### config.mk
export PLATFORM = ihp-sg13g2
export DESIGN_NAME = mem_port_arbiter
export DESIGN_NICKNAME = d
export VERILOG_FILES = /design/src/rtl/mem_port_arbiter.sv
export SDC_FILE = /design/constraint.sdc
export NUM_CORES = 1
export LEC_CHECK = 0
export BUFFER_PORTS_ARGS = -buffer_cell sg13g2_buf_2
export CORE_MARGIN = 25
export CORE_UTILIZATION = 41
export CTS_CLUSTER_DIAMETER = 60
export DETAILED_ROUTE_END_ITERATION = 10
export PLACE_DENSITY = 0.82
export SYNTH_ARGS = -nofsm -noshare
export SYNTH_HDL_FRONTEND = slang
export SYNTH_SLANG_ARGS = --single-unit
### constraint.sdc
create_clock -name clk -period 1 [get_ports clk]
set_input_delay 0.2 -clock clk [delete_from_list [all_inputs] [get_ports clk]]
set_output_delay 0.2 -clock clk [all_outputs]
set_load 0.05 [all_outputs]
### src/rtl/mem_port_arbiter.sv
`default_nettype none
// ============================================================================
// Module   : mem_port_arbiter
// Purpose  : Shares one single-ported 256x16 memory between instruction fetch
//            and the MEM stage: data-first priority with a fetch starvation
//            guard, read sequencing, and per-requester stall generation.
//            Optional perf counters are enabled by defining ARB_PERF_CNT_EN.
// Revision : 1.0 - initial release
// ============================================================================
module mem_port_arbiter #(
    parameter int MEM_LAT      = 1,
    parameter int STARVE_LIMIT = 4
) (
    input  logic        clk,
    input  logic        reset,
    input  logic        if_req,
    input  logic [7:0]  if_addr,
    output logic        if_gnt,
    output logic        if_rvalid,
    output logic [15:0] if_rdata,
    input  logic        dm_req,
    input  logic        dm_we,
    input  logic [7:0]  dm_addr,
    input  logic [7:0]  dm_wdata,
    output logic        dm_gnt,
    output logic        dm_rvalid,
    output logic [7:0]  dm_rdata,
    output logic        mem_en,
    output logic        mem_we,
    output logic [7:0]  mem_addr,
    output logic [15:0] mem_wdata,
    input  logic [15:0] mem_rdata,
    output logic        stall_if,
    output logic        stall_mem,
    output logic [15:0] perf_if_grants,
    output logic [15:0] perf_dm_grants,
    output logic [15:0] perf_conflicts
);

    typedef enum logic [1:0] {
        IDLE    = 2'd0,
        BUSY_IF = 2'd1,
        BUSY_DM = 2'd2
    } state_t;

    localparam logic [3:0] STARVE_MAX = 4'(STARVE_LIMIT);
    localparam logic [2:0] LAT_INIT   = 3'(MEM_LAT - 1);

    state_t      state_q, state_d;
    logic [3:0]  starve_q, starve_d;
    logic [2:0]  lat_q, lat_d;
    logic [7:0]  addr_q, addr_d;
    logic [15:0] if_rdata_q, if_rdata_d;
    logic [7:0]  dm_rdata_q, dm_rdata_d;
    logic        grant_if, grant_dm;

    always_ff @(posedge clk or negedge reset) begin
        if (!reset) begin
            state_q    <= IDLE;
            starve_q   <= 4'd0;
            lat_q      <= 3'd0;
            addr_q     <= 8'd0;
            if_rdata_q <= 16'd0;
            dm_rdata_q <= 8'd0;
        end else begin
            state_q    <= state_d;
            starve_q   <= starve_d;
            lat_q      <= lat_d;
            addr_q     <= addr_d;
            if_rdata_q <= if_rdata_d;
            dm_rdata_q <= dm_rdata_d;
        end
    end

    always_comb begin
        state_d    = state_q;
        starve_d   = starve_q;
        lat_d      = lat_q;
        addr_d     = addr_q;
        if_rdata_d = if_rdata_q;
        dm_rdata_d = dm_rdata_q;
        grant_if   = 1'b0;
        grant_dm   = 1'b0;
        if_rvalid  = 1'b0;
        dm_rvalid  = 1'b0;
        if_rdata   = if_rdata_q;
        dm_rdata   = dm_rdata_q;
        mem_en     = 1'b0;
        mem_we     = 1'b0;
        mem_addr   = addr_q;
        mem_wdata  = 16'd0;

        case (state_q)
            IDLE: begin
                // Gated by reset so no grant leaks out while reset is held.
                if (reset) begin
                    if (dm_req && !(if_req && (starve_q == STARVE_MAX))) begin
                        grant_dm = 1'b1;
                    end else if (if_req) begin
                        grant_if = 1'b1;
                    end
                end
            end
            BUSY_IF, BUSY_DM: begin
                if (lat_q == 3'd0) begin
                    state_d = IDLE;
                    if (state_q == BUSY_IF) begin
                        if_rvalid  = 1'b1;
                        if_rdata   = mem_rdata;
                        if_rdata_d = mem_rdata;
                    end else begin
                        dm_rvalid  = 1'b1;
                        dm_rdata   = mem_rdata[7:0];
                        dm_rdata_d = mem_rdata[7:0];
                    end
                end else begin
                    lat_d = lat_q - 3'd1;
                end
            end
            default: state_d = IDLE;
        endcase

        if (grant_dm) begin
            mem_en    = 1'b1;
            mem_we    = dm_we;
            mem_addr  = dm_addr;
            mem_wdata = {8'h00, dm_wdata};
            addr_d    = dm_addr;
            if (!dm_we) begin
                state_d = BUSY_DM;
                lat_d   = LAT_INIT;
            end
        end else if (grant_if) begin
            mem_en   = 1'b1;
            mem_addr = if_addr;
            addr_d   = if_addr;
            state_d  = BUSY_IF;
            lat_d    = LAT_INIT;
        end

        if (!if_req || grant_if) begin
            starve_d = 4'd0;
        end else if (grant_dm && (starve_q != STARVE_MAX)) begin
            starve_d = starve_q + 4'd1;
        end
    end

    assign if_gnt    = grant_if;
    assign dm_gnt    = grant_dm;
    assign stall_if  = reset & if_req & ~if_rvalid;
    assign stall_mem = reset & dm_req & ~(dm_rvalid | (grant_dm & dm_we));

`ifdef ARB_PERF_CNT_EN
    logic [15:0] perf_if_q, perf_if_d;
    logic [15:0] perf_dm_q, perf_dm_d;
    logic [15:0] perf_cf_q, perf_cf_d;

    always_comb begin
        perf_if_d = perf_if_q;
        perf_dm_d = perf_dm_q;
        perf_cf_d = perf_cf_q;
        if (grant_if && (perf_if_q != 16'hFFFF)) perf_if_d = perf_if_q + 16'd1;
        if (grant_dm && (perf_dm_q != 16'hFFFF)) perf_dm_d = perf_dm_q + 16'd1;
        if ((state_q == IDLE) && if_req && dm_req && (perf_cf_q != 16'hFFFF)) begin
            perf_cf_d = perf_cf_q + 16'd1;
        end
    end

    always_ff @(posedge clk or negedge reset) begin
        if (!reset) begin
            perf_if_q <= 16'd0;
            perf_dm_q <= 16'd0;
            perf_cf_q <= 16'd0;
        end else begin
            perf_if_q <= perf_if_d;
            perf_dm_q <= perf_dm_d;
            perf_cf_q <= perf_cf_d;
        end
    end

    assign perf_if_grants = perf_if_q;
    assign perf_dm_grants = perf_dm_q;
    assign perf_conflicts = perf_cf_q;
`else
    assign perf_if_grants = 16'd0;
    assign perf_dm_grants = 16'd0;
    assign perf_conflicts = 16'd0;
`endif

endmodule
`default_nettype wire

=== Word level (Yosys, flattened, before mapping) ===
Index checks and enable logic that the tools add are counted.

* Flip-flop bits (word level): 41
* Bits in latches: 0
* RAM bits: 0
* Bits in read-only memories: 0
* Input bits: 45
* Output and inout port bits: 104
* Memories kept: 0

* Add/subtract/negate cells: 2
* $mul: 0
* Div/mod/pow operators: 0
* $lt $le $gt $ge: 0
* Equality and inequality tests: 4
* Shift operators: 0
* Multiplexer cells: 37
* Bitwise gates (word level): 8
* Reduce and logical (&&, ||, !) cells: 10

{| class="wikitable"
|+ Operators with widths
! operator !! number
|-
| $mux W16 || 3
|-
| $mux W8 || 6
|-
| $mux W1 || 16
|-
| $mux W3 || 5
|-
| $mux W2 || 4
|-
| $mux W4 || 2
|-
| $and A1 B1 Y1 || 5
|-
| $add A4 B1 Y4 const B || 1
|-
| $eq A4 B3 Y1 const B || 1
|-
| $ne A4 B3 Y1 const B || 1
|-
| $pmux W2 S2 || 1
|-
| $logic_and A1 B1 Y1 || 3
|-
| $logic_not A3 Y1 || 1
|-
| $sub A3 B1 Y3 const B || 1
|-
| $eq A2 B1 Y1 const B || 1
|-
| $eq A2 B2 Y1 const B || 1
|-
| $logic_not A1 Y1 || 2
|-
| $logic_not A2 Y1 || 1
|-
| $not A1 Y1 || 2
|-
| $reduce_bool A2 Y1 || 1
|-
| $reduce_or A2 Y1 || 1
|-
| $logic_or A1 B1 Y1 || 1
|-
| $or A1 B1 Y1 || 1
|}

=== Depth between registers and ports, before layout ===
Gate-level depths: netlist of run 1.

* Depth after elaboration: 11
* Gate-level depth with buffers: 6

=== Worst setup path before layout of run 1 ===
No wires, ideal clock.

* Kind: register to register
* Start: reg starve_q[2]
* End: reg addr_q[0]
* Library setup time: 0.258 ns
* Arrival: 1.091 ns
* Data required time: 0.742 ns
* Setup slack: -0.350 ns
* Stages on the path, launching flop included: 7
* Clock period less this slack: 1.350 ns
* Path through: dfrbpq_1 -> nor2b_2 -> nand3_1 -> buf_4 -> and2_1 -> buf_4 -> a22oi_1

* Elaborated cells between the ends (all ways): 12
* Classes of those cells: eq/ne: 1; mux: 8; reduce/logical: 3

{| class="wikitable"
|+ RTL lines
! item !! line !! source
|-
| start, declared || 50 || <nowiki>logic [3:0] starve_q, starve_d;</nowiki>
|-
| start signal, assigned || 67 || <nowiki>starve_q <= starve_d;</nowiki>
|-
| $eq A4 B3 Y1 || 97 || <nowiki>if (dm_req && !(if_req && (starve_q == STARVE_MAX))) begin</nowiki>
|-
| $logic_and A1 B1 Y1 || 97 ||
|-
| $logic_not A1 Y1 || 97 ||
|-
| $logic_and A1 B1 Y1 || 97 ||
|-
| $mux W1 || 97 ||
|-
| $mux W1 || 96 || <nowiki>if (reset) begin</nowiki>
|-
| $mux W1 || 93 || <nowiki>case (state_q)</nowiki>
|-
| named net dm_gnt || 25 || <nowiki>output logic dm_gnt,</nowiki>
|-
| $mux W8 || -- ||
|-
| named net mem_addr[0] || 30 || <nowiki>output logic [7:0] mem_addr,</nowiki>
|-
| end signal, assigned || 69 || <nowiki>addr_q <= addr_d;</nowiki>
|-
| end, declared || 52 || <nowiki>logic [7:0] addr_q, addr_d;</nowiki>
|}

The timed path passes the listed nets, and every way through them passes these cells.
A chain may end at the register's enable or synchronous reset.

=== Worst setup path in the final report of run 1 ===
* Start: reg state_q[1]
* End: out mem_addr[0]

* Longest elaborated chain between the ends: 4
* Elaborated cells between the ends (all ways): 5
* Classes of those cells: mux: 4; reduce/logical: 1

{| class="wikitable"
|+ Ends and longest elaborated chain
! item !! line !! source
|-
| start, declared || 49 || <nowiki>state_t state_q, state_d;</nowiki>
|-
| start signal, assigned || 66 || <nowiki>state_q <= state_d;</nowiki>
|-
| $logic_not A2 Y1 * || 93 ||
|-
| $mux W1 || 93 ||
|-
| $mux W8 || 133 || <nowiki>end else if (grant_if) begin</nowiki>
|-
| $mux W8 * || 123 || <nowiki>if (grant_dm) begin</nowiki>
|-
| end, declared || 30 ||
|}

Every way passes the cells marked *; elsewhere a longest branch is shown, timed or not.

==> results of run 1 <==
==> worst register-to-register path, delay by kind of cell (launching register included) <==
kind                   cells  stage delay (ns)
AND/OR/NAND/NOR            2             0.23
AO/OA/AOI/OAI              2             0.23
buffers and inverters      3             0.30
flip-flops                 1             0.20
==> per-layer routing <==
layer   up-vias  global-route usage
Metal3       35               0.106
Metal1     1089                   -
Metal2      924               0.194
Metal4        0                   0
Metal5        -                   0
==> cell families (layout without fill, tap and decap cells) <==
group / Yosys count / count (layout) / synth area share
and+or+nand+nor: 57 / 57 / 0.132
DFF: 41 / 41 / 0.496
AOI/OAI and AO/OA: 30 / 30 / 0.0764
muxes: 24 / 24 / 0.107
other: 1 / 56 / 0.00179
xor gates and xnor gates: 5 / 5 / 0.0179
buffers and inverters: 89 / 212 / 0.169
==> state kept, by name, indices dropped and copies added (netlist names) <==
signal / cells
addr_q: 8
lat_q: 3
state_q: 2
if_rdata_q: 16
dm_rdata_q: 8
starve_q: 4
==> path summary, 6_finish.rpt <==
| path | from | end | slack (ns) | cells after the start |
|---|---|---|---|---|
| setup / recovery | state_q[1]$_DFF_PN0_ | mem_addr[0] | -0.42 | 7 |
| hold / removal | dm_addr[4] | addr_q[4]$_DFF_PN0_ | 0.18 | 3 |
| setup reg to reg | state_q[1]$_DFF_PN0_ | addr_q[7]$_DFF_PN0_ | -0.07 | 7 |
| hold reg to reg | addr_q[4]$_DFF_PN0_ | addr_q[4]$_DFF_PN0_ | 0.32 | 2 |
| max in group asynchronous | reset | dm_rdata_q[5]$_DFF_PN0_ | 0.17 | 4 |
| min in group asynchronous | reset | dm_rdata_q[7]$_DFF_PN0_ | 0.34 | 2 |
==> through the flow <==
stage	setup slack, ns	hold slack [ns]	instance area [sq um]
6_report	-0.418	0.180	6820
3_3_place_gp	-0.232	0.300	5370
4_1_cts	-0.393	0.165	6500
5_1_grt	-0.520	0.169	6820
3_5_place_dp	-0.251	0.301	5370
2_1_floorplan	-0.311	0.283	4580
==> synthesized netlist by cell type, types with 2 or more instances <==
| cell | n | share of area |
|---|---|---|
| and2_1 | 13 | 0.029 |
| buf_4 | 6 | 0.021 |
| nand4_1 | 2 | 0.0054 |
| buf_8 | 2 | 0.012 |
| xor2_1 | 4 | 0.014 |
| nand3_1 | 2 | 0.0045 |
| nand3b_1 | 2 | 0.0063 |
| dfrbpq_1 | 41 | 0.50 |
| or2_1 | 4 | 0.0090 |
| nor4_1 | 3 | 0.0081 |
| buf_1 | 58 | 0.10 |
| o21ai_1 | 10 | 0.022 |
| nor2_2 | 2 | 0.0054 |
| mux2_1 | 24 | 0.11 |
| nand2_1 | 5 | 0.0090 |
| a21oi_1 | 2 | 0.0045 |
| nor2_1 | 5 | 0.0090 |
| nor3_1 | 11 | 0.025 |
| nor2b_1 | 2 | 0.0045 |
| inv_1 | 22 | 0.030 |
| nand2b_1 | 2 | 0.0045 |
| a22oi_1 | 16 | 0.043 |
==> layout make-up <==
class	count	area (sq um)
timing repair buffer	174	2570
fill	386	2520
sequential	41	2020
multi-input combinational	116	1530
tie	56	406
inverter	22	134
clock buffer	9	131
clock inverter	7	38.1
==> what timing repair did <==
item                                    in CTS  in global routing
pin swaps                                    6                 23
setup buffers                               13                 17
endpoints found under the setup margin      59                 71
gates resized for setup                    116                 38
==> power by group through the flow <==
stage / logic, uW / registers [uW] / clock network [uW]
floorplan: 1330 / 2750 / 0
global placement: 1820 / 2760 / 0
detailed placement: 1850 / 2770 / 0
CTS: 2420 / 2740 / 750
global route: 2730 / 2760 / 816
finish: 2600 / 2740 / 726
==> flow_metrics.tcl, run 1 <==
set metrics [dict create \
    cts_buffer_depth 2 \
    violations "setup timing" \
    core.rowCount 25 \
    critPathKind "reg2out" \
    power_density_mw_per_mm2 890 \
    dp.cells 393 \
    synth_cells 247 \
    placement.io_buffers 92 \
    wl_metal3_mm 4.90 \
    tns_ns -15.87 \
    place_congestion 0.581 \
    ys_ff_latch 41 \
    core_sq_mm 0.00934 \
    min_path_type "in2reg" \
    critical_path_arrival_ns 1.22 \
    final_antenna_net_count 0 \
    via_count 2048 \
    dieHeight_um 149 \
    wirelength_mm 12.5 \
    crit_required_ns 0.80 \
    first_iter_violations 70 \
    setup_viol 61 \
    taps 0 \
    fin_skew_ns 0.00605 \
    start_util 0.434 \
    dp.final_hpwl_mm 9.54 \
    relSlewSlack 0.909 \
    cp_slowest_cell "dfrbpq_2" \
    final_cell_mix "58 x buf_8, 56 x tielo, 54 x buf_2" \
    p_sw_uw 1830 \
    drcViolationCount 0 \
    wl_metal2_mm 7.29 \
    p_leak_uw 0.238 \
    worst_setup_path_end_kind "output pin" \
    cp_slowest_stage_delay_ns 0.20 \
    worst_pin_slew_ns 0.229 \
    die-area_sq_mm 0.0223 \
    post-route-period-util 1.42 \
    critical_path.cell_chain "buf_2 > or2_1 > buf_8 > nor3_2 > a22oi_1 > a22oi_1 > buf_8" \
    avgSynthCellArea_sq_um 16.4 \
    max_freq_mhz 705 \
    grt_pass1_vias 2217 \
    grt_max_degree 9 \
    h-tree-depth 3 \
    synth.distinct_cells 31 \
    total_power_uw 6070 \
    clk_latency_ns 0.22 \
    period_needed_ns 1.42 \
    crit_family "buffers and inverters" \
    wire_per_inst_um 29.3 \
    p_int_uw 4240 \
    final_cells 425 \
    rsz0062_at_grt "true" \
    layout.cells.most_common "buf_8" \
    track_usage 0.0722 \
    synth_top_flop_cell "dfrbpq_1" \
    switching_share 0.302 \
    cts.sinks 41 \
    maxCapViolCount 0 \
    pwr-share-comb 0.429 \
    final_max_slew_viol_count 0 \
    vias_per_cell 4.82 \
    cts_tree "done" \
    setup_ws_ns -0.418 \
    area_growth_pct 68.4 \
    cts_buffers 9 \
    drive_gt1_frac 0.461 \
    start_kind "flop" \
    drv_fanout 0 \
    pwr-share-clk 0.120 \
    seqPwrFrac 0.452 \
    ioPinCount 149 \
    metal4_length_um 280 \
    cp_max_fo 8 \
    grt_pass1_wl_mm 17.0 \
    diodes 0 \
    highest_layer "Metal4" \
    die_x_um 149 \
    hold_viol 0 \
    first_pass_iters 4 \
    fin_util 0.730 \
    antenna_found_initial 0 \
    overflow 0 \
    peakVddDrop_mv 10.0 \
    status "complete, but fails checks" \
    ys_warn_count 1 \
    seq_area_frac_synth 0.496 \
    worst-path-buf-inv 3 \
    root_buffer "buf_4" \
    netlist_area_sq_mm 0.00405 \
    cts_hold_buf 0 \
    cts.clk_slew.worst_paths_ns 0.05 \
    final_net_count 465 \
]
(Power assumes the default switching activity.)
==> run 2: changes to the inputs <==
Settings changed: CORE_UTILIZATION 41 to 45, PLACE_DENSITY 0.82 to 0.85, SKIP_CTS_REPAIR_TIMING from default to 1.
Clock period 1 ns to 1.4 ns, I/O delays scaled along.
==> run 2 against run 1 <==
The run still ends with setup timing unresolved. Clock skew shrank 0.0026 ns. First-iteration DRC count rose by 46%. Register-to-register slack better by 0.41 ns. Flip-flop and latch count unchanged. Utilization is 2.2 points lower. Largest power group unchanged. Highest routed layer unchanged.
==> flow_metrics.tcl, run 2 (synthesis gave the netlist of run 1 again) <==
set metrics [dict create \
    status "complete, but fails checks" \
    violations "setup timing" \
    first_pass_iters 4 \
    h-tree-depth 3 \
    core.rowCount 24 \
    period_needed_ns 1.49 \
    relSlewSlack 0.916 \
    worst_pin_slew_ns 0.211 \
    first_iter_violations 102 \
    max_freq_mhz 673 \
    place_congestion 0.597 \
    critical_path.cell_chain "nor2b_2 > buf_1 > a21oi_2 > buf_2 > o21ai_1 > a22oi_1 > buf_8" \
    total_power_uw 4190 \
    worst_setup_path_end_kind "output pin" \
    grt_pass1_vias 1905 \
    fin_area_sq_mm 0.00605 \
    root_buffer "buf_4" \
    final_antenna_net_count 0 \
    cts.clk_slew.worst_paths_ns 0.04 \
    min_path_type "in2reg" \
    final_net_count 441 \
    die-area_sq_mm 0.0210 \
    area_growth_pct 49.2 \
    wire_per_inst_um 28.8 \
    diodes 0 \
    track_usage 0.0640 \
    peakVddDrop_mv 5.44 \
    wirelength_mm 11.6 \
    core_sq_mm 0.00853 \
    maxCapViolCount 0 \
    via_count 1980 \
    p_leak_uw 0.220 \
    cp_max_fo 5 \
    dieHeight_um 145 \
    ioPinCount 149 \
    cts_buffer_depth 2 \
    cp_slowest_cell "dfrbpq_2" \
    multi_input_area_sq_mm 0.00138 \
    cp_slowest_stage_delay_ns 0.20 \
    cts_buffers 9 \
    power_density_mw_per_mm2 693 \
    start_kind "flop" \
    drv_fanout 0 \
    layout.cells.most_common "buf_2" \
    fin_skew_ns 0.00348 \
    placement.io_buffers 92 \
    drcViolationCount 0 \
    drive_gt1_frac 0.357 \
    grt_pass1_wl_mm 14.3 \
    crit_required_ns 1.12 \
    vias_per_cell 4.94 \
    final_max_slew_viol_count 0 \
    dp.final_hpwl_mm 8.93 \
    setup_viol 22 \
    rsz0062_at_grt "true" \
    setup_ws_ns -0.0851 \
    cts.sinks 41 \
    largest_register_ffs 16 \
    tns_ns -0.806 \
    final_cell_mix "57 x buf_2, 56 x tielo, 41 x buf_8" \
    seq_area_sq_mm 0.00202 \
    critical_path_arrival_ns 1.21 \
    hold_viol 0 \
    critPathKind "reg2out" \
    grt_max_degree 9 \
    cts_tree "done" \
    overflow 0 \
    reg_top3 "if_rdata_q (16), addr_q (8), dm_rdata_q (8)" \
    antenna_found_initial 0 \
    n_fill_cell 344 \
    post-route-period-util 1.06 \
    taps 0 \
    start_util 0.475 \
    die_x_um 145 \
    placed_area_sq_mm 0.00494 \
    largest_register "if_rdata_q" \
    clk_latency_ns 0.22 \
]
==> run 2: cell types whose count changed in the layout (fill, tap and decap cells not counted), sizes merged <==
| cell | previous run | this run |
|---|---|---|
| buf | 183 | 159 |
==> run 2: cell type report <==
type,instances,area share
Clock inverter,7,0.00630
Clock buffer,9,0.0216
Tie cell,56,0.0672
Timing Repair Buffer,150,0.322
Sequential cell,41,0.334
Multi-Input combinational cell,116,0.228
Inverter,22,0.0201
==> run 2: critical path: cells and delay by family, from the launching register on <==
| kind | cells | cell delay (ns) |
|---|---|---|
| buffers and inverters | 3 | 0.34 |
| AO/OA/AOI/OAI | 3 | 0.31 |
| flip-flops | 1 | 0.20 |
| AND/OR/NAND/NOR | 1 | 0.13 |
==> run 2: power breakdown <==
part           switching (uW)  total [uW]  internal, uW
registers                50.1        1960          1910
clock network             261         512           251
logic                     978        1710           736
==> run 2: path summary, 6_finish.rpt <==
| path | from | to | slack [ns] | depth (start not counted) |
|---|---|---|---|---|
| worst max-delay path | starve_q[2]$_DFFE_PN0P_ | mem_addr[1] | -0.09 | 7 |
| worst min-delay path | dm_addr[3] | addr_q[3]$_DFF_PN0_ | 0.26 | 3 |
| worst max register to register | starve_q[2]$_DFFE_PN0P_ | addr_q[1]$_DFF_PN0_ | 0.34 | 7 |
| worst min register to register | lat_q[2]$_DFF_PN0_ | lat_q[2]$_DFF_PN0_ | 0.32 | 2 |
| max in group asynchronous | reset | if_rdata_q[15]$_DFF_PN0_ | 0.43 | 4 |
| min in group asynchronous | reset | addr_q[7]$_DFF_PN0_ | 0.44 | 2 |
==> run 2: per-stage QoR <==
stage / cells / hold WS, ns / util / setup slack, ns
6_report: 401 / 0.261 / 0.709 / -0.0851
5_1_grt: 401 / 0.243 / 0.709 / -0.198
4_1_cts: 372 / 0.239 / 0.598 / -0.165
3_5_place_dp: 356 / 0.302 / 0.578 / 0.0398
3_3_place_gp: 356 / 0.300 / 0.578 / 0.0734
2_1_floorplan: 302 / 0.282 / - / 0.0258
==> run 2: metal layers <==
metal	track usage	wire length (um)
Metal2	0.142	6150
Metal3	0.115	5210
Metal4	0.000856	203
Metal5	0	0
